**src/rtl/ctrl_pkg.sv**
```systemverilog
// Shared definitions for the decode stage: opcodes, instruction formats,
// write-back selects and the ctrl_t control word handed to execute.
package ctrl_pkg;

    localparam logic [6:0] OPC_LUI       = 7'b0110111;
    localparam logic [6:0] OPC_AUIPC     = 7'b0010111;
    localparam logic [6:0] OPC_JAL       = 7'b1101111;
    localparam logic [6:0] OPC_JALR      = 7'b1100111;
    localparam logic [6:0] OPC_BRANCH    = 7'b1100011;
    localparam logic [6:0] OPC_LOAD      = 7'b0000011;
    localparam logic [6:0] OPC_STORE     = 7'b0100011;
    localparam logic [6:0] OPC_OP_IMM    = 7'b0010011;
    localparam logic [6:0] OPC_OP        = 7'b0110011;
    localparam logic [6:0] OPC_OP_IMM_32 = 7'b0011011;
    localparam logic [6:0] OPC_OP_32     = 7'b0111011;
    localparam logic [6:0] OPC_MISC_MEM  = 7'b0001111;
    localparam logic [6:0] OPC_SYSTEM    = 7'b1110011;

    // One-hot format, MSB first in the order R, I, S, B, U, J
    localparam logic [5:0] FMT_R = 6'b100000;
    localparam logic [5:0] FMT_I = 6'b010000;
    localparam logic [5:0] FMT_S = 6'b001000;
    localparam logic [5:0] FMT_B = 6'b000100;
    localparam logic [5:0] FMT_U = 6'b000010;
    localparam logic [5:0] FMT_J = 6'b000001;

    localparam logic [2:0] WB_ALU = 3'd0;
    localparam logic [2:0] WB_MEM = 3'd1;
    localparam logic [2:0] WB_PC4 = 3'd2;
    localparam logic [2:0] WB_IMM = 3'd3;
    localparam logic [2:0] WB_CSR = 3'd4;

    typedef struct packed {
        logic [5:0] fmt;
        logic       alu_src;
        logic [2:0] alu_op;
        logic       alu_sub;
        logic       alu_uns;
        logic       alu_arith;
        logic       jump;
        logic       jalr;
        logic       branch;
        logic       dmem_rd;
        logic       dmem_wr;
        logic       dmem_zext;
        logic [1:0] dmem_size;
        logic [2:0] wb_sel;
        logic       reg_wr_en;
        logic       word;
        logic       muldiv;
        logic [4:0] rs1;
        logic [4:0] rs2;
        logic [4:0] rd;
        logic       halt;
    } ctrl_t;

    localparam int CTRL_W = $bits(ctrl_t);

endpackage

```
**src/rtl/ctrl_decode_comb.sv**
```systemverilog
// Purely combinational RV32/RV64 instruction-to-ctrl_t decoder.
// Build option: CTRL_DECODE_MULDIV_EN enables the M-extension encodings.
module ctrl_decode_comb
    import ctrl_pkg::*;
#(
    parameter int XLEN = 32
) (
    input  logic [31:0] i_instr,
    output ctrl_t       o_ctrl,
    output logic        o_illegal
);

    localparam bit RV64 = (XLEN == 64);

    logic [6:0] opcode_s;
    logic [2:0] funct3_s;
    logic [6:0] funct7_s;
    logic [5:0] funct6_s;
    logic       shamt_hi_bad_s;
    ctrl_t      ctrl_s;
    logic       ill_s;

    assign opcode_s       = i_instr[6:0];
    assign funct3_s       = i_instr[14:12];
    assign funct7_s       = i_instr[31:25];
    assign funct6_s       = i_instr[31:26];
    // On RV32 bit 25 would be a sixth shamt bit, which does not exist
    assign shamt_hi_bad_s = RV64 ? 1'b0 : i_instr[25];

    // Opcode/funct decode into the control word, then squash side effects of halts
    always_comb begin
        ctrl_s     = '0;
        ill_s      = 1'b0;
        ctrl_s.rs1 = i_instr[19:15];
        ctrl_s.rs2 = i_instr[24:20];
        ctrl_s.rd  = i_instr[11:7];
        case (opcode_s)
            OPC_LUI: begin
                ctrl_s.fmt       = FMT_U;
                ctrl_s.wb_sel    = WB_IMM;
                ctrl_s.reg_wr_en = 1'b1;
            end
            OPC_AUIPC: begin
                ctrl_s.fmt       = FMT_U;
                ctrl_s.alu_src   = 1'b1;
                ctrl_s.wb_sel    = WB_ALU;
                ctrl_s.reg_wr_en = 1'b1;
            end
            OPC_JAL: begin
                ctrl_s.fmt       = FMT_J;
                ctrl_s.jump      = 1'b1;
                ctrl_s.wb_sel    = WB_PC4;
                ctrl_s.reg_wr_en = 1'b1;
            end
            OPC_JALR: begin
                ctrl_s.fmt       = FMT_I;
                ctrl_s.alu_src   = 1'b1;
                ctrl_s.jump      = 1'b1;
                ctrl_s.jalr      = 1'b1;
                ctrl_s.wb_sel    = WB_PC4;
                ctrl_s.reg_wr_en = 1'b1;
                ill_s            = (funct3_s != 3'b000);
            end
            OPC_BRANCH: begin
                ctrl_s.fmt     = FMT_B;
                ctrl_s.branch  = 1'b1;
                ctrl_s.alu_sub = 1'b1;
                ctrl_s.alu_op  = funct3_s;
                ctrl_s.alu_uns = funct3_s[1];
                ill_s          = (funct3_s[2:1] == 2'b01);
            end
            OPC_LOAD: begin
                ctrl_s.fmt       = FMT_I;
                ctrl_s.alu_src   = 1'b1;
                ctrl_s.dmem_rd   = 1'b1;
                ctrl_s.dmem_size = funct3_s[1:0];
                ctrl_s.dmem_zext = funct3_s[2];
                ctrl_s.wb_sel    = WB_MEM;
                ctrl_s.reg_wr_en = 1'b1;
                ill_s = (funct3_s == 3'b111) ||
                        (!RV64 && ((funct3_s == 3'b011) || (funct3_s == 3'b110)));
            end
            OPC_STORE: begin
                ctrl_s.fmt       = FMT_S;
                ctrl_s.alu_src   = 1'b1;
                ctrl_s.dmem_wr   = 1'b1;
                ctrl_s.dmem_size = funct3_s[1:0];
                ill_s = funct3_s[2] || (!RV64 && (funct3_s[1:0] == 2'b11));
            end
            OPC_OP_IMM: begin
                ctrl_s.fmt       = FMT_I;
                ctrl_s.alu_src   = 1'b1;
                ctrl_s.alu_op    = funct3_s;
                ctrl_s.wb_sel    = WB_ALU;
                ctrl_s.reg_wr_en = 1'b1;
                case (funct3_s)
                    3'b001: ill_s = (funct6_s != 6'b000000) || shamt_hi_bad_s;
                    3'b101: begin
                        ctrl_s.alu_arith = i_instr[30];
                        ill_s = ((funct6_s != 6'b000000) && (funct6_s != 6'b010000)) ||
                                shamt_hi_bad_s;
                    end
                    3'b011: ctrl_s.alu_uns = 1'b1;
                    default: ill_s = 1'b0;
                endcase
            end
            OPC_OP: begin
                ctrl_s.fmt       = FMT_R;
                ctrl_s.alu_op    = funct3_s;
                ctrl_s.wb_sel    = WB_ALU;
                ctrl_s.reg_wr_en = 1'b1;
                case (funct7_s)
                    7'b0000000: ctrl_s.alu_uns = (funct3_s == 3'b011);
                    7'b0100000: begin
                        ctrl_s.alu_sub   = (funct3_s == 3'b000);
                        ctrl_s.alu_arith = (funct3_s == 3'b101);
                        ill_s = !((funct3_s == 3'b000) || (funct3_s == 3'b101));
                    end
                    7'b0000001: begin
`ifdef CTRL_DECODE_MULDIV_EN
                        ctrl_s.muldiv = 1'b1;
`else
                        ill_s = 1'b1;
`endif
                    end
                    default: ill_s = 1'b1;
                endcase
            end
            OPC_OP_IMM_32: begin
                if (!RV64) begin
                    ill_s = 1'b1;
                end else begin
                    ctrl_s.fmt       = FMT_I;
                    ctrl_s.alu_src   = 1'b1;
                    ctrl_s.alu_op    = funct3_s;
                    ctrl_s.wb_sel    = WB_ALU;
                    ctrl_s.reg_wr_en = 1'b1;
                    ctrl_s.word      = 1'b1;
                    case (funct3_s)
                        3'b000: ill_s = 1'b0;
                        3'b001: ill_s = (funct7_s != 7'b0000000);
                        3'b101: begin
                            ctrl_s.alu_arith = i_instr[30];
                            ill_s = (funct7_s != 7'b0000000) && (funct7_s != 7'b0100000);
                        end
                        default: ill_s = 1'b1;
                    endcase
                end
            end
            OPC_OP_32: begin
                if (!RV64) begin
                    ill_s = 1'b1;
                end else begin
                    ctrl_s.fmt       = FMT_R;
                    ctrl_s.alu_op    = funct3_s;
                    ctrl_s.wb_sel    = WB_ALU;
                    ctrl_s.reg_wr_en = 1'b1;
                    ctrl_s.word      = 1'b1;
                    case (funct7_s)
                        7'b0000000: ill_s = !((funct3_s == 3'b000) || (funct3_s == 3'b001) ||
                                              (funct3_s == 3'b101));
                        7'b0100000: begin
                            ctrl_s.alu_sub   = (funct3_s == 3'b000);
                            ctrl_s.alu_arith = (funct3_s == 3'b101);
                            ill_s = !((funct3_s == 3'b000) || (funct3_s == 3'b101));
                        end
                        7'b0000001: begin
`ifdef CTRL_DECODE_MULDIV_EN
                            ctrl_s.muldiv = 1'b1;
                            ill_s = (funct3_s == 3'b001) || (funct3_s == 3'b010) ||
                                    (funct3_s == 3'b011);
`else
                            ill_s = 1'b1;
`endif
                        end
                        default: ill_s = 1'b1;
                    endcase
                end
            end
            OPC_MISC_MEM: ctrl_s.fmt = FMT_I;
            OPC_SYSTEM: begin
                ctrl_s.fmt    = FMT_I;
                ctrl_s.wb_sel = WB_CSR;
                ctrl_s.halt   = 1'b1;
            end
            default: ill_s = 1'b1;
        endcase
        // An illegal word stops the machine exactly like a halt
        ctrl_s.halt      = ctrl_s.halt | ill_s;
        ctrl_s.reg_wr_en = ctrl_s.reg_wr_en & ~ctrl_s.halt;
        ctrl_s.dmem_rd   = ctrl_s.dmem_rd & ~ctrl_s.halt;
        ctrl_s.dmem_wr   = ctrl_s.dmem_wr & ~ctrl_s.halt;
        ctrl_s.jump      = ctrl_s.jump & ~ctrl_s.halt;
    end

    assign o_ctrl    = ctrl_s;
    assign o_illegal = ill_s;

endmodule

```
**src/rtl/ctrl_decode_pipe.sv**
```systemverilog
// Decode stage: decodes accepted instructions into a 2-entry skid buffer feeding execute,
// with flush, halt blocking and a sticky halted flag. Build option: CTRL_DECODE_MULDIV_EN.
module ctrl_decode_pipe
    import ctrl_pkg::*;
#(
    parameter int XLEN  = 32,
    parameter int DEPTH = 2
) (
    input  logic              i_clk,
    input  logic              i_rst,
    input  logic              i_valid,
    output logic              o_ready,
    input  logic [31:0]       i_instr,
    input  logic [XLEN-1:0]   i_pc,
    input  logic              i_flush,
    output logic              o_valid,
    input  logic              i_ready,
    output logic [CTRL_W-1:0] o_ctrl,
    output logic [XLEN-1:0]   o_pc,
    output logic              o_illegal,
    output logic              o_halted
);

    ctrl_t           dec_ctrl_s;
    logic            dec_ill_s;
    logic            accept_s;
    logic            pop_s;
    logic            head_halt_s;
    logic            wr_idx_s;

    ctrl_t           ctrl_q [2];
    ctrl_t           ctrl_d [2];
    logic [XLEN-1:0] pc_q   [2];
    logic [XLEN-1:0] pc_d   [2];
    logic [1:0]      ill_q;
    logic [1:0]      ill_d;
    logic [1:0]      count_q;
    logic [1:0]      count_d;
    logic            halt_pend_q;
    logic            halt_pend_d;
    logic            halted_q;
    logic            halted_d;

    ctrl_decode_comb #(
        .XLEN (XLEN)
    ) u_dec (
        .i_instr   (i_instr),
        .o_ctrl    (dec_ctrl_s),
        .o_illegal (dec_ill_s)
    );

    assign o_ready     = i_rst & (count_q < 2'(DEPTH)) & ~halt_pend_q & ~halted_q & ~i_flush;
    assign o_valid     = (count_q != 2'd0);
    assign accept_s    = i_valid & o_ready;
    assign pop_s       = o_valid & i_ready;
    assign head_halt_s = ctrl_q[0].halt | ill_q[0];
    // Slot for a new entry: first free slot after any pop has shifted the tail forward
    assign wr_idx_s    = count_q[0] ^ pop_s;

    // Skid-buffer shift/write, occupancy and halt tracking
    always_comb begin
        ctrl_d = ctrl_q;
        pc_d   = pc_q;
        ill_d  = ill_q;
        if (pop_s) begin
            ctrl_d[0] = ctrl_q[1];
            pc_d[0]   = pc_q[1];
            ill_d[0]  = ill_q[1];
        end else begin
            ctrl_d[0] = ctrl_q[0];
            pc_d[0]   = pc_q[0];
            ill_d[0]  = ill_q[0];
        end
        if (accept_s) begin
            ctrl_d[wr_idx_s] = dec_ctrl_s;
            pc_d[wr_idx_s]   = i_pc;
            ill_d[wr_idx_s]  = dec_ill_s;
        end else begin
            ctrl_d[1] = ctrl_d[1];
        end
        if (i_flush) begin
            count_d     = 2'd0;
            halt_pend_d = 1'b0;
        end else begin
            count_d     = count_q + {1'b0, accept_s} - {1'b0, pop_s};
            halt_pend_d = halt_pend_q | (accept_s & (dec_ctrl_s.halt | dec_ill_s));
        end
        halted_d = halted_q | (pop_s & head_halt_s);
    end

    // State registers with synchronous active-low reset
    always_ff @(posedge i_clk) begin
        if (!i_rst) begin
            ctrl_q[0]   <= '0;
            ctrl_q[1]   <= '0;
            pc_q[0]     <= '0;
            pc_q[1]     <= '0;
            ill_q       <= 2'b00;
            count_q     <= 2'd0;
            halt_pend_q <= 1'b0;
            halted_q    <= 1'b0;
        end else begin
            ctrl_q      <= ctrl_d;
            pc_q        <= pc_d;
            ill_q       <= ill_d;
            count_q     <= count_d;
            halt_pend_q <= halt_pend_d;
            halted_q    <= halted_d;
        end
    end

    assign o_ctrl    = ctrl_q[0];
    assign o_pc      = pc_q[0];
    assign o_illegal = ill_q[0];
    assign o_halted  = halted_q;

endmodule

```
**config.mk**
```make
export PLATFORM = asap7
export DESIGN_NAME = ctrl_decode_pipe
export DESIGN_NICKNAME = d
export VERILOG_FILES = /design/src/rtl/ctrl_pkg.sv /design/src/rtl/ctrl_decode_comb.sv /design/src/rtl/ctrl_decode_pipe.sv
export SDC_FILE = /design/constraint.sdc
export NUM_CORES = 1
export LEC_CHECK = 0
export ABC_AREA = 1
export BUFFER_PORTS_ARGS = -buffer_cell BUFx4_ASAP7_75t_R
export CAP_MARGIN = 10
export CORE_MARGIN = 1.2
export CORE_UTILIZATION = 57
export CORNER = BC
export CTS_CLUSTER_SIZE = 25
export DETAILED_ROUTE_END_ITERATION = 10
export HOLD_SLACK_MARGIN = 5.0
export PLACE_DENSITY = 0.82
export SLEW_MARGIN = 25
export SYNTH_ARGS = -nofsm -noshare
export SYNTH_HDL_FRONTEND = slang
export SYNTH_SLANG_ARGS = --single-unit
export TNS_END_PERCENT = 5
```
**constraint.sdc**
```tcl
# times in ps, capacitances in fF
create_clock -name i_clk -period 273 [get_ports i_clk]
set_clock_uncertainty 15 [all_clocks]
set_input_delay 68.25 -clock i_clk [delete_from_list [all_inputs] [get_ports i_clk]]
set_output_delay 68.25 -clock i_clk [all_outputs]
set_load 2 [all_outputs]
```
# Word level (Yosys, flattened, before mapping)
# Index checks and enable logic that the tools add are counted.
[classes]
order_cmp = 5
n_bitwise = 24
n_reduce_logical = 24
n_mux = 39
n_eq_ne = 20
addsub = 2
[ops]
columns = ["op", "n"]
rows = [
  ["43-bit 2-to-1 mux", 3],
  ["86-bit bitwise mux", 1],
  ["64-bit bitwise mux", 1],
  ["32-bit 2-to-1 mux", 2],
  ["64-bit 2-to-1 mux", 1],
  ["43-bit demux with 1-bit select", 1],
  ["6-bit one-hot mux with 6 select lines", 1],
  ["32-bit demux with 1-bit select", 1],
  ["7-bit by 6-bit == test with 1-bit output, second input constant", 4],
  ["7-bit == test, second input constant", 4],
  ["1-bit 2-to-1 mux", 17],
  ["5-bit OR reduction", 3],
  ["7-bit by 5-bit == test with 1-bit output, second input constant", 2],
  ["1-bit bitwise AND", 12],
  ["3-bit one-hot mux with 4 select lines", 1],
  ["3-bit == test, second input constant", 3],
  ["1-bit one-hot mux with 2 select lines", 4],
  ["2-bit OR reduction", 4],
  ["7-bit by 2-bit == test with 1-bit output, second input constant", 1],
  ["7-bit by 4-bit == test with 1-bit output, second input constant", 1],
  ["7-bit zero test", 1],
  ["1-bit one-hot mux with 7 select lines", 1],
  ["7-bit OR reduction", 1],
  ["1-bit logical OR", 6],
  ["other kinds (28)", 38],
]
[word_totals]
wordCells = 163
input_bits = 69
output_inout_bits = 79
regBits = 156

# Depth between registers and ports, before layout
# Gate-level depths: netlist (run 1).
[depth]
word_depth = 10
ltp_mapped = 12
depth_no_buf = 12

# Hierarchy
# From an unflattened synthesis (run 1), not the netlist that was laid out.
[unflattened]
cells_unflattened = 1315
area_unflattened_um2 = 150.291
[by_module_without_submodules]
columns = ["mod", "instances", "cells_each", "area_each_um2"]
rows = [
  ["ctrl_decode_pipe", 1, 1185, 138.539],
  ["ctrl_decode_comb", 1, 130, 11.751],
]

# Worst setup path before layout (run 1)
# No wires, ideal clock.
[synth_timing]
path_kind = "input -> register"
from = "input port i_instr[4]"
to = "register halt_pend_q"
setup_slack_ps = 3.6
setup_time_ps = 15.0
path_stages = 11
t_arrival_ps = 239.3
t_required_ps = 243.0
path_cell_list = "BUFx2 INVx1 NAND2x1 NOR2x1 NAND3x1 NAND2x1 NOR2x1 NAND2x1 NOR3x2 NOR2x1 OA21x2"
[synth_between]
elab_chain_len = 7
elab_cells_between_ends = 18
cone_classes = "eq/ne (11); mux (2); bitwise (4); reduce/logical (1)"
[synth_rtl]
columns = ["element", "line_no", "rtl"]
rows = [
  ["start: declaration", "ctrl_decode_pipe.sv:13", "input logic [31:0] i_instr,"],
  ["7-bit by 4-bit == test with 1-bit output (tied with other cells)", "ctrl_decode_comb.sv:37", "case (opcode_s)"],
  ["5-bit OR reduction (no line)", "--", ""],
  ["1-bit one-hot mux with 7 select lines", "ctrl_decode_comb.sv:37", ""],
  ["1-bit bitwise OR", "ctrl_decode_comb.sv:189", "ctrl_s.halt = ctrl_s.halt | ill_s;"],
  ["1-bit bitwise OR *", "ctrl_decode_pipe.sv:86", "halt_pend_d = halt_pend_q | (accept_s & (dec_ctrl_s.halt | dec_ill_s));"],
  ["1-bit bitwise AND *", "ctrl_decode_pipe.sv:86", ""],
  ["1-bit bitwise OR *", "ctrl_decode_pipe.sv:86", ""],
  ["end signal: assignment", "ctrl_decode_pipe.sv:107", "halt_pend_q <= halt_pend_d;"],
  ["end: declaration", "ctrl_decode_pipe.sv:39", "logic halt_pend_q;"],
]
# Every way passes the cells marked *; elsewhere a longest branch is shown, timed or not.
# A chain may end at the register's enable or synchronous reset.

# Worst setup path in the final report (run 1)
[layout_timing]
from = "register count_q[0]"
to = "register ill_q[0]"
[layout_between]
elab_chain_len = 9
elab_cells_between_ends = 17
cone_classes = "order compare (3); mux (5); bitwise (7); reduce/logical (2)"
[layout_rtl]
columns = ["element", "line_no", "rtl"]
rows = [
  ["start: declaration", "ctrl_decode_pipe.sv:37", "logic [1:0] count_q;"],
  ["start signal: assignment", "ctrl_decode_pipe.sv:106", "count_q <= count_d;"],
  ["2-bit nonzero test", "ctrl_decode_pipe.sv:53", "assign o_valid = (count_q != 2'd0);"],
  ["1-bit bitwise AND", "ctrl_decode_pipe.sv:55", "assign pop_s = o_valid & i_ready;"],
  ["1-bit XOR", "ctrl_decode_pipe.sv:58", "assign wr_idx_s = count_q[0] ^ pop_s;"],
  ["1-bit by 2-bit < comparator with 1-bit output (implied by the code) / 1-bit greater-or-equal comparator (equally long branches)", "ctrl_decode_pipe.sv:77", "ill_d[wr_idx_s] = dec_ill_s;"],
  ["1-bit logical AND (implied by the code)", "ctrl_decode_pipe.sv:77", ""],
  ["1-bit 2-to-1 mux (implied by the code)", "ctrl_decode_pipe.sv:77", ""],
  ["1-bit demux with 1-bit select", "ctrl_decode_pipe.sv:77", ""],
  ["2-bit bitwise mux", "ctrl_decode_pipe.sv:77", ""],
  ["1-bit 2-to-1 mux *", "ctrl_decode_pipe.sv:74", "if (accept_s) begin"],
  ["end signal: assignment", "ctrl_decode_pipe.sv:105", "ill_q <= ill_d;"],
  ["end: declaration", "ctrl_decode_pipe.sv:35", "logic [1:0] ill_q;"],
]
# Marks and branches as above.

==> results.toml, run 1 <==
[cts]
clk_pin_slew_ps = 14
numCtsBuffers = 17
htreeDepth = 4
cts_setup_buffers = 0
clk_latency_ps = 61
clockBufferDepth = 2
cts-root-buf = "BUFx4"
cts_resized = 0
cts_tree = "done"
hold_buffers = 0
numClockSinks = 152

[detailed_routing]
m3WireLength_um = 1020
drcViolationCount = 0
wl_per_cell_um = 2.03
drtPass1Iterations = 4
drt_iter0_drc = 166
wirelength_um = 2190
m4_length_um = 207
viasPerCell = 7.10
wl_m2_um = 860
ant_nets = 0
dr_total_vias = 7674

[yosys]
postSynth.asyncResetShare_pct = 0
synth.distinct_cells = 30
post-synth-top-area-cell = "DFFHQNx1"
ys.flop_type = "DFFHQNx1"
ys_seq_area_share_pct = 39.9
netlist_instances = 881
syn_area_um2 = 111
synth_top_cell_area_share_pct = 39.9
ys_ff_latch = 152
yosys_warnings = 1
synth.cells.most_frequent = "DFFHQNx1, INVx1, OA21x2"
synth_nets = 950
avgSynthCellArea_um2 = 0.126
synth_area_leaders = "DFFHQNx1, OA21x2, BUFx2, INVx1, AOI22x1"

[layout]
regArea_um2 = 44.3
multi_input_area_um2 = 50.0
area_growth_pct = 17.0
drive_gt1_share_pct = 40.7
fillers = 989
insertedDiodeCount = 0
nNetsFinal = 1036
final_core_util_pct = 68.0

[setup_path]
worstPathArrival_ps = 281
start_kind = "flip-flop"
path_class = "reg -> reg"
crit_path_max_fanout = 21
worstSetupEndpointType = "flip-flop"
critPathRequiredTime_ps = 304

[sta]
drv_slew = 0
hold_slack_ps = 10.3
rsz0062_at_grt = "false"
fin_crit_ps = 250
relSlewSlack_pct = 16.1
finalCritPeriodShare_pct = 91.7
max_freq_mhz = 3990
setup_viol = 0
hold_viol = 0
tightest_slew_ps = 268

[place]
io_buffers = 147
gp_congestion = 0.550
dp_hpwl_um = 1560

[min_path]
hp-class = "in -> reg"

[grt]
grt_pass1_vias = 7201
grt_usage_pct = 10.1
grt_pass1_wl_um = 3500
grt_overflow = 0
grt_start_max_net_pins = 85

[die]
fp.dieH_um = 16.4
dieArea_um2 = 268
start_util_pct = 58.1
rows = 51
design.core.area_um2 = 191
die_w_um = 16.4
ioPinCount = 148

[outcome]
status = "completed"

[power]
worst_ir_drop_vdd_v = 0.00567
power_density_nw_per_um2 = 14700
leakage_nw = 89.4

[run]
cap_violations = 0
-- sequential cells by signal (all words and copies together) (netlist names) --
signal / flops
count_q: 2
ctrl_q: 40
halt_pend_q: 1
ill_q: 2
o_ctrl: 42
o_halted: 1
o_pc: 32
pc_q: 32
-- final cells by class --
type,instances,area share (%)
multi-input combinational,443,38.4
inverter,156,5.33
sequential,152,34.1
timing repair buffer,197,15.9
clock buffer,22,3.37
clock inverter,9,0.583
tap,102,2.29
-- power by group --
group	switching [mW]	leakage (nW)	internal (mW)
Sequential	0.00916	25.0	0.866
Combinational	0.119	59.7	0.109
Clock	0.339	4.72	0.467
-- worst max-delay path: stages, from the launching register on --
cell and delay (ps):
DFFHQNx1 47, NAND2x1 19, AND2x2 18, NAND2x1 6, OA21x2 20, INVx1 14, NOR2x2 12, BUFx6f 22
BUFx6f 25, AO21x1 22, AOI21x1 9
-- layout by cell type, fill, tap and decap left out, types with 12 or more instances in the layout --
cell,synthesis,final
BUFx4,1,148
OA211x2,18,18
BUFx10,0,16
OA21x2,124,124
AOI21x1,31,31
OAI22x1,44,44
NOR2x1,27,27
AO21x1,20,20
AND3x1,12,12
DFFHQNx1,152,152
BUFx6f,4,16
AOI22x1,45,45
INVx1,152,151
NAND2x1,55,55
AO22x1,16,16
OAI21x1,13,13
BUFx3,4,33
-- through the flow --
step	area, um^2	worst slack [ps]	instances	setup TNS, ps	power [mW]
floorplan	111	3.61	881	0	1.05
global placement	125	-0.815	1050	-0.815	1.13
detailed placement	125	-4.56	1050	-4.80	1.13
CTS	130	22.5	1081	0	1.92
global route	130	15.6	1081	0	1.95
finish	130	22.7	1081	0	1.91
-- path summary, 6_finish.rpt --
check,startpoint,end,slack (ps),depth (start not counted)
worst max-delay path,count_q[0],ill_q[0],23,10
worst min-delay path,i_pc[0],o_pc[0],10,3
worst max register to register,count_q[0],ill_q[0],23,10
worst min register to register,o_ctrl[21],o_ctrl[21],21,1
-- metal layers --
metal | vias to the layer above | global-route usage [%] | part of all wire (%)
M7 | - | 0 | 0
M6 | 0 | 0 | 0
M5 | 0 | 3.46 | 4.6
M4 | 93 | 2.87 | 9.5
M3 | 435 | 19.8 | 47
M2 | 4134 | 23.1 | 39
M1 | 3012 | - | -
-- cell families after synthesis --
logic type / synth area share, %
AO/OA/AOI/OAI: 33.6
buffers and inverters: 15.1
flip-flops: 39.9
AND/OR/NAND/NOR: 11.4
No activity file was read; power rests on OpenSTA's default activity.
==> inputs of run 2 (changes only) <==
--- a/config.mk
+++ b/config.mk
@@ -5,16 +5,14 @@
 export SDC_FILE = /design/constraint.sdc
 export NUM_CORES = 1
 export LEC_CHECK = 0
-export ABC_AREA = 1
 export BUFFER_PORTS_ARGS = -buffer_cell BUFx4_ASAP7_75t_R
 export CAP_MARGIN = 10
-export CORE_MARGIN = 1.2
-export CORE_UTILIZATION = 57
+export CORE_UTILIZATION = 50
 export CORNER = BC
 export CTS_CLUSTER_SIZE = 25
 export DETAILED_ROUTE_END_ITERATION = 10
 export HOLD_SLACK_MARGIN = 5.0
-export PLACE_DENSITY = 0.82
+export PLACE_DENSITY = 0.73
 export SLEW_MARGIN = 25
 export SYNTH_ARGS = -nofsm -noshare
 export SYNTH_HDL_FRONTEND = slang
==> results.toml, run 2 <==
[cts]
clk_pin_slew_ps = 14
numClockSinks = 152
cts_setup_buffers = 0
cts_tree = "done"
cts_resized = 0
clockBufferDepth = 2
hold_buffers = 0
htreeDepth = 4
numCtsBuffers = 17
cts-root-buf = "BUFx4"
clk_latency_ps = 65

[layout]
insertedDiodeCount = 0
multi_input_area_um2 = 54.1
drive_gt1_share_pct = 44.2
fillers = 1205
area_growth_pct = 15.7
regArea_um2 = 44.3
largest_reg_flops = 42
nNetsFinal = 1052
layoutNonFillerInstCount = 1106
final_cell_mix = "DFFHQNx1, BUFx4, NAND2x1"
layout_commonest_cell = "DFFHQNx1"

[die]
rows = 55
design.core.area_um2 = 224
ioPinCount = 148
die_w_um = 17.1
fp.dieH_um = 17.1
dieArea_um2 = 292
start_util_pct = 50.9

[sta]
hold_viol = 0
drv_slew = 0
tightest_slew_ps = 132
finalSetupTns_ps = 0
relSlewSlack_pct = 58.8
rsz0062_at_grt = "false"
max_freq_mhz = 3890
finalCritPeriodShare_pct = 94.2
setup_viol = 0
fin_crit_ps = 257

[grt]
grt_pass1_vias = 7144
grt_overflow = 0
grt_start_max_net_pins = 74
grt_usage_pct = 9.16
grt_pass1_wl_um = 3450

[setup_path]
cp_cell_sequence = "AND3x1, AND3x1, BUFx4"
cpLargestDelayFamily = "flip-flops"
timing.rr.start = "o_halted"
crit_path_max_fanout = 3
critPathRequiredTime_ps = 190
crit_buf_inv = 1
cpMostUsedCell = "AND3x1"
crit_path_start = "o_halted"
cp_slowest_stage_delay_ps = 47
worstSetupEndpointType = "primary output"
ff2ff_setup_slack_ps = 20
reg2reg_depth = 7
path_depth = 3
worstPathArrival_ps = 174
cpMaxStageDelayCell = "DFFHQNx1"
path_class = "reg -> out"
start_kind = "flip-flop"
rr_endpoint = "o_ctrl[6]"
cp-endpoint = "o_ready"

[yosys]
ys_ff_latch = 152
ys.flop_type = "DFFHQNx1"
postSynth.asyncResetShare_pct = 0
syn_area_um2 = 114
synth_comb_area_leader = "simple AND/OR/NAND/NOR gates"
synth.distinct_cells = 30
netlist_instances = 923
synth-simple-area-share_pct = 23.8
synth_compound_area_share_pct = 23.4
synth_area_leaders = "DFFHQNx1, OA211x2, NAND2x1, BUFx2, AO21x1"
yosysMostFrequentCell = "DFFHQNx1"
avgSynthCellArea_um2 = 0.123
synth-xor-area-share_pct = 0.141
synth_nets = 992
yosys_warnings = 1
post-synth-top-area-cell = "DFFHQNx1"
synth_fa_ha_area_share_pct = 0
synth_top_cell_area_share_pct = 38.9
ys_seq_area_share_pct = 38.9
synth.cells.most_frequent = "DFFHQNx1, NAND2x1, OA211x2"

[power]
leakage_nw = 99.7
power_density_nw_per_um2 = 15600
worst_ir_drop_vdd_v = 0.00479
power_mw = 2.05

[min_path]
hp-class = "in -> reg"
hold_depth = 2

[detailed_routing]
ant_nets = 0
viasPerCell = 7.12
m3WireLength_um = 1010
m4_length_um = 217
dr_total_vias = 7874
wl_per_cell_um = 1.96
drt_iter0_drc = 210
drcViolationCount = 0
wirelength_um = 2170
drtPass1Iterations = 4
wl_m2_um = 865

[run]
cap_violations = 0

[outcome]
status = "completed"

[place]
io_buffers = 147
gp_congestion = 0.537
dp_hpwl_um = 1510
dp_cells = 1074
-- run 2: cell families after synthesis --
| kind of cell | count (synthesis) |
|---|---|
| buffers and inverters | 244 |
| and+or+nand+nor | 278 |
| AOI/OAI and AO/OA | 248 |
| xor gates and xnor gates | 1 |
| DFF | 152 |
-- run 2: layer usage --
layer | up-vias | share of wire, % | track usage (%)
M1 | 3150 | - | -
M2 | 4180 | 40 | 22.0
M3 | 448 | 47 | 17.2
M4 | 96 | 10 | 3.21
M5 | 0 | 3.4 | 2.52
M6 | 0 | 0 | 0
M7 | - | 0 | 0
-- run 2: where the power goes --
group / switching, mW / total (mW) / internal, mW
Sequential: 0.00529 / 0.869 / 0.864
Combinational: 0.0986 / 0.220 / 0.121
Clock: 0.364 / 0.964 / 0.600
Total: 0.468 / 2.05 / 1.58
-- run 2: final cells by class --
cell class | count | area share (%)
multi-input cells | 527 | 41.0
flip-flops and latches | 152 | 33.6
repair buffers | 185 | 14.6
clock buffers | 24 | 4.20
inverters | 100 | 3.32
well taps | 110 | 2.43
clock inverters | 8 | 0.752
-- run 2: how the worst min path moves through the flow --
stage                 from          end  slack (ps)
2_1_floorplan  halt_pend_q  halt_pend_q          19
3_3_place_gp   halt_pend_q  halt_pend_q          20
3_5_place_dp   halt_pend_q  halt_pend_q          20
4_1_cts            i_pc[1]      pc_q[1]          14
5_1_grt            i_pc[3]      pc_q[3]          11
6_report       i_instr[18]   ctrl_q[14]          14
-- run 2: per-stage QoR --
stage               setup slack [ps]  hold WS, ps  utilization, %  instance area (um^2)
floorplan                       19.5         19.1               -                   114
global placement                11.3         20.4            56.0                   125
detailed placement              8.95         20.3            56.0                   125
CTS                             15.0         14.1            58.9                   132
global route                    7.33         11.0            58.9                   132
finish                          15.7         14.4            58.9                   132
==> inputs of run 3 (changes only) <==
--- a/config.mk
+++ b/config.mk
@@ -12,7 +12,7 @@
 export CTS_CLUSTER_SIZE = 25
 export DETAILED_ROUTE_END_ITERATION = 10
 export HOLD_SLACK_MARGIN = 5.0
-export PLACE_DENSITY = 0.73
+export PLACE_DENSITY = 0.85
 export SLEW_MARGIN = 25
 export SYNTH_ARGS = -nofsm -noshare
 export SYNTH_HDL_FRONTEND = slang
==> results.toml, run 3 (synthesized netlist as in run 2, its figures left out) <==
[outcome]
status = "finished, violations left"
failed_checks = "slew limit, setup timing"

[layout]
nNetsFinal = 1046
largest_reg_flops = 42
final_cell_mix = "DFFHQNx1, BUFx4, NAND2x1"
layout_commonest_cell = "DFFHQNx1"
fillers = 1063
insertedDiodeCount = 0
final_core_util_pct = 59.0
area_growth_pct = 16.0
drive_gt1_share_pct = 43.8
layoutNonFillerInstCount = 1100

[detailed_routing]
wl_m2_um = 835
m4_length_um = 230
drt_iter0_drc = 196
wirelength_um = 2170
viasPerCell = 7.19
dr_total_vias = 7905
wl_per_cell_um = 1.97
drcViolationCount = 0
ant_nets = 0
m3WireLength_um = 1010
drtPass1Iterations = 4

[sta]
relSlewSlack_pct = -60.2
finalCritPeriodShare_pct = 128
tightest_slew_ps = 513
fin_crit_ps = 350
hold_viol = 0
rsz0062_at_grt = "false"
layout_setup_ws_ps = -77.2
max_freq_mhz = 2860
hold_slack_ps = 11.5
setup_viol = 74
drv_slew = 104

[power]
clkPwrFrac_pct = 46.2
pwr-share-seq_pct = 42.9
leakage_nw = 99.9
p_int_mw = 1.52
switching_share_pct = 25.0
power_density_nw_per_um2 = 15300
p_switching_uw = 505
power_mw = 2.02
worst_ir_drop_vdd_v = 0.00498
pwr-share-comb_pct = 10.9

[cts]
clk_latency_ps = 64
cts_resized = 0
numCtsBuffers = 17
hold_buffers = 0
cts_setup_buffers = 0
clockBufferDepth = 2
clk_pin_slew_ps = 14
numClockSinks = 152
cts_tree = "done"
cts-root-buf = "BUFx4"
htreeDepth = 4

[setup_path]
critPathRequiredTime_ps = 314
worstPathArrival_ps = 391
start_kind = "primary input"
path_class = "in -> reg"
crit_path_max_fanout = 154
worstSetupEndpointType = "flip-flop"
ff2ff_setup_slack_ps = 25

[die]
fp.dieH_um = 17.1
rows = 55
design.core.area_um2 = 224
die_w_um = 17.1
ioPinCount = 148
start_util_pct = 50.9
dieArea_um2 = 292

[grt]
grt_pass1_wl_um = 3430
grt_usage_pct = 9.01
grt_start_max_net_pins = 155
grt_pass1_vias = 7296
grt_overflow = 0

[min_path]
hp-class = "in -> reg"

[run]
cap_violations = 0

[place]
dp_hpwl_um = 1490
io_buffers = 147
pre_cts_ws_ps = 3.74
dp_cells = 1068
gp_congestion = 0.545
## run 3: per-stage QoR
step           instance area (um^2)  TNS (ps)
6_report                        132     -2924
5_1_grt                         132         0
4_1_cts                         132         0
3_5_place_dp                    125         0
3_3_place_gp                    125         0
2_1_floorplan                   114         0
## run 3: routing by layer
layer  global-route usage, %  vias to the layer above  share of wire (%)
M1                         -                     3138                  -
M4                      2.70                       99                 11
M7                         0                        -                  0
M5                      3.22                        0                4.4
M2                      21.2                     4173                 38
M6                         0                        0                  0
M3                      17.1                      495                 46
## run 3: worst paths after layout
kind	start	to	cells past startpoint
max	i_rst	ctrl_q[13]	3
min	i_pc[11]	pc_q[11]	2
max reg2reg	o_halted	o_ctrl[8]	7
min reg2reg	halt_pend_q	halt_pend_q	1
## run 3: layout make-up
cell class / count / area, um^2 / area share [%]
inverter: 100 / 4.37 / 3.31
clock buffer: 20 / 4.68 / 3.54
sequential: 152 / 44.3 / 33.6
clock inverter: 12 / 2.23 / 1.69
timing repair buffer: 179 / 19.2 / 14.5
multi-input combinational: 527 / 54.1 / 40.9
tap: 110 / 3.21 / 2.43
## run 3: power by group through the flow
stage / clock network, mW / logic (mW) / registers, mW
floorplan: 0 / 0.156 / 0.896
global placement: 0 / 0.218 / 0.896
detailed placement: 0 / 0.219 / 0.896
CTS: 0.938 / 0.220 / 0.869
global route: 0.966 / 0.228 / 0.868
finish: 0.934 / 0.221 / 0.868
## run 3: critical path, stage by stage
cell and delay (ps):
BUFx4 18, BUFx24 22, OA211x2 123
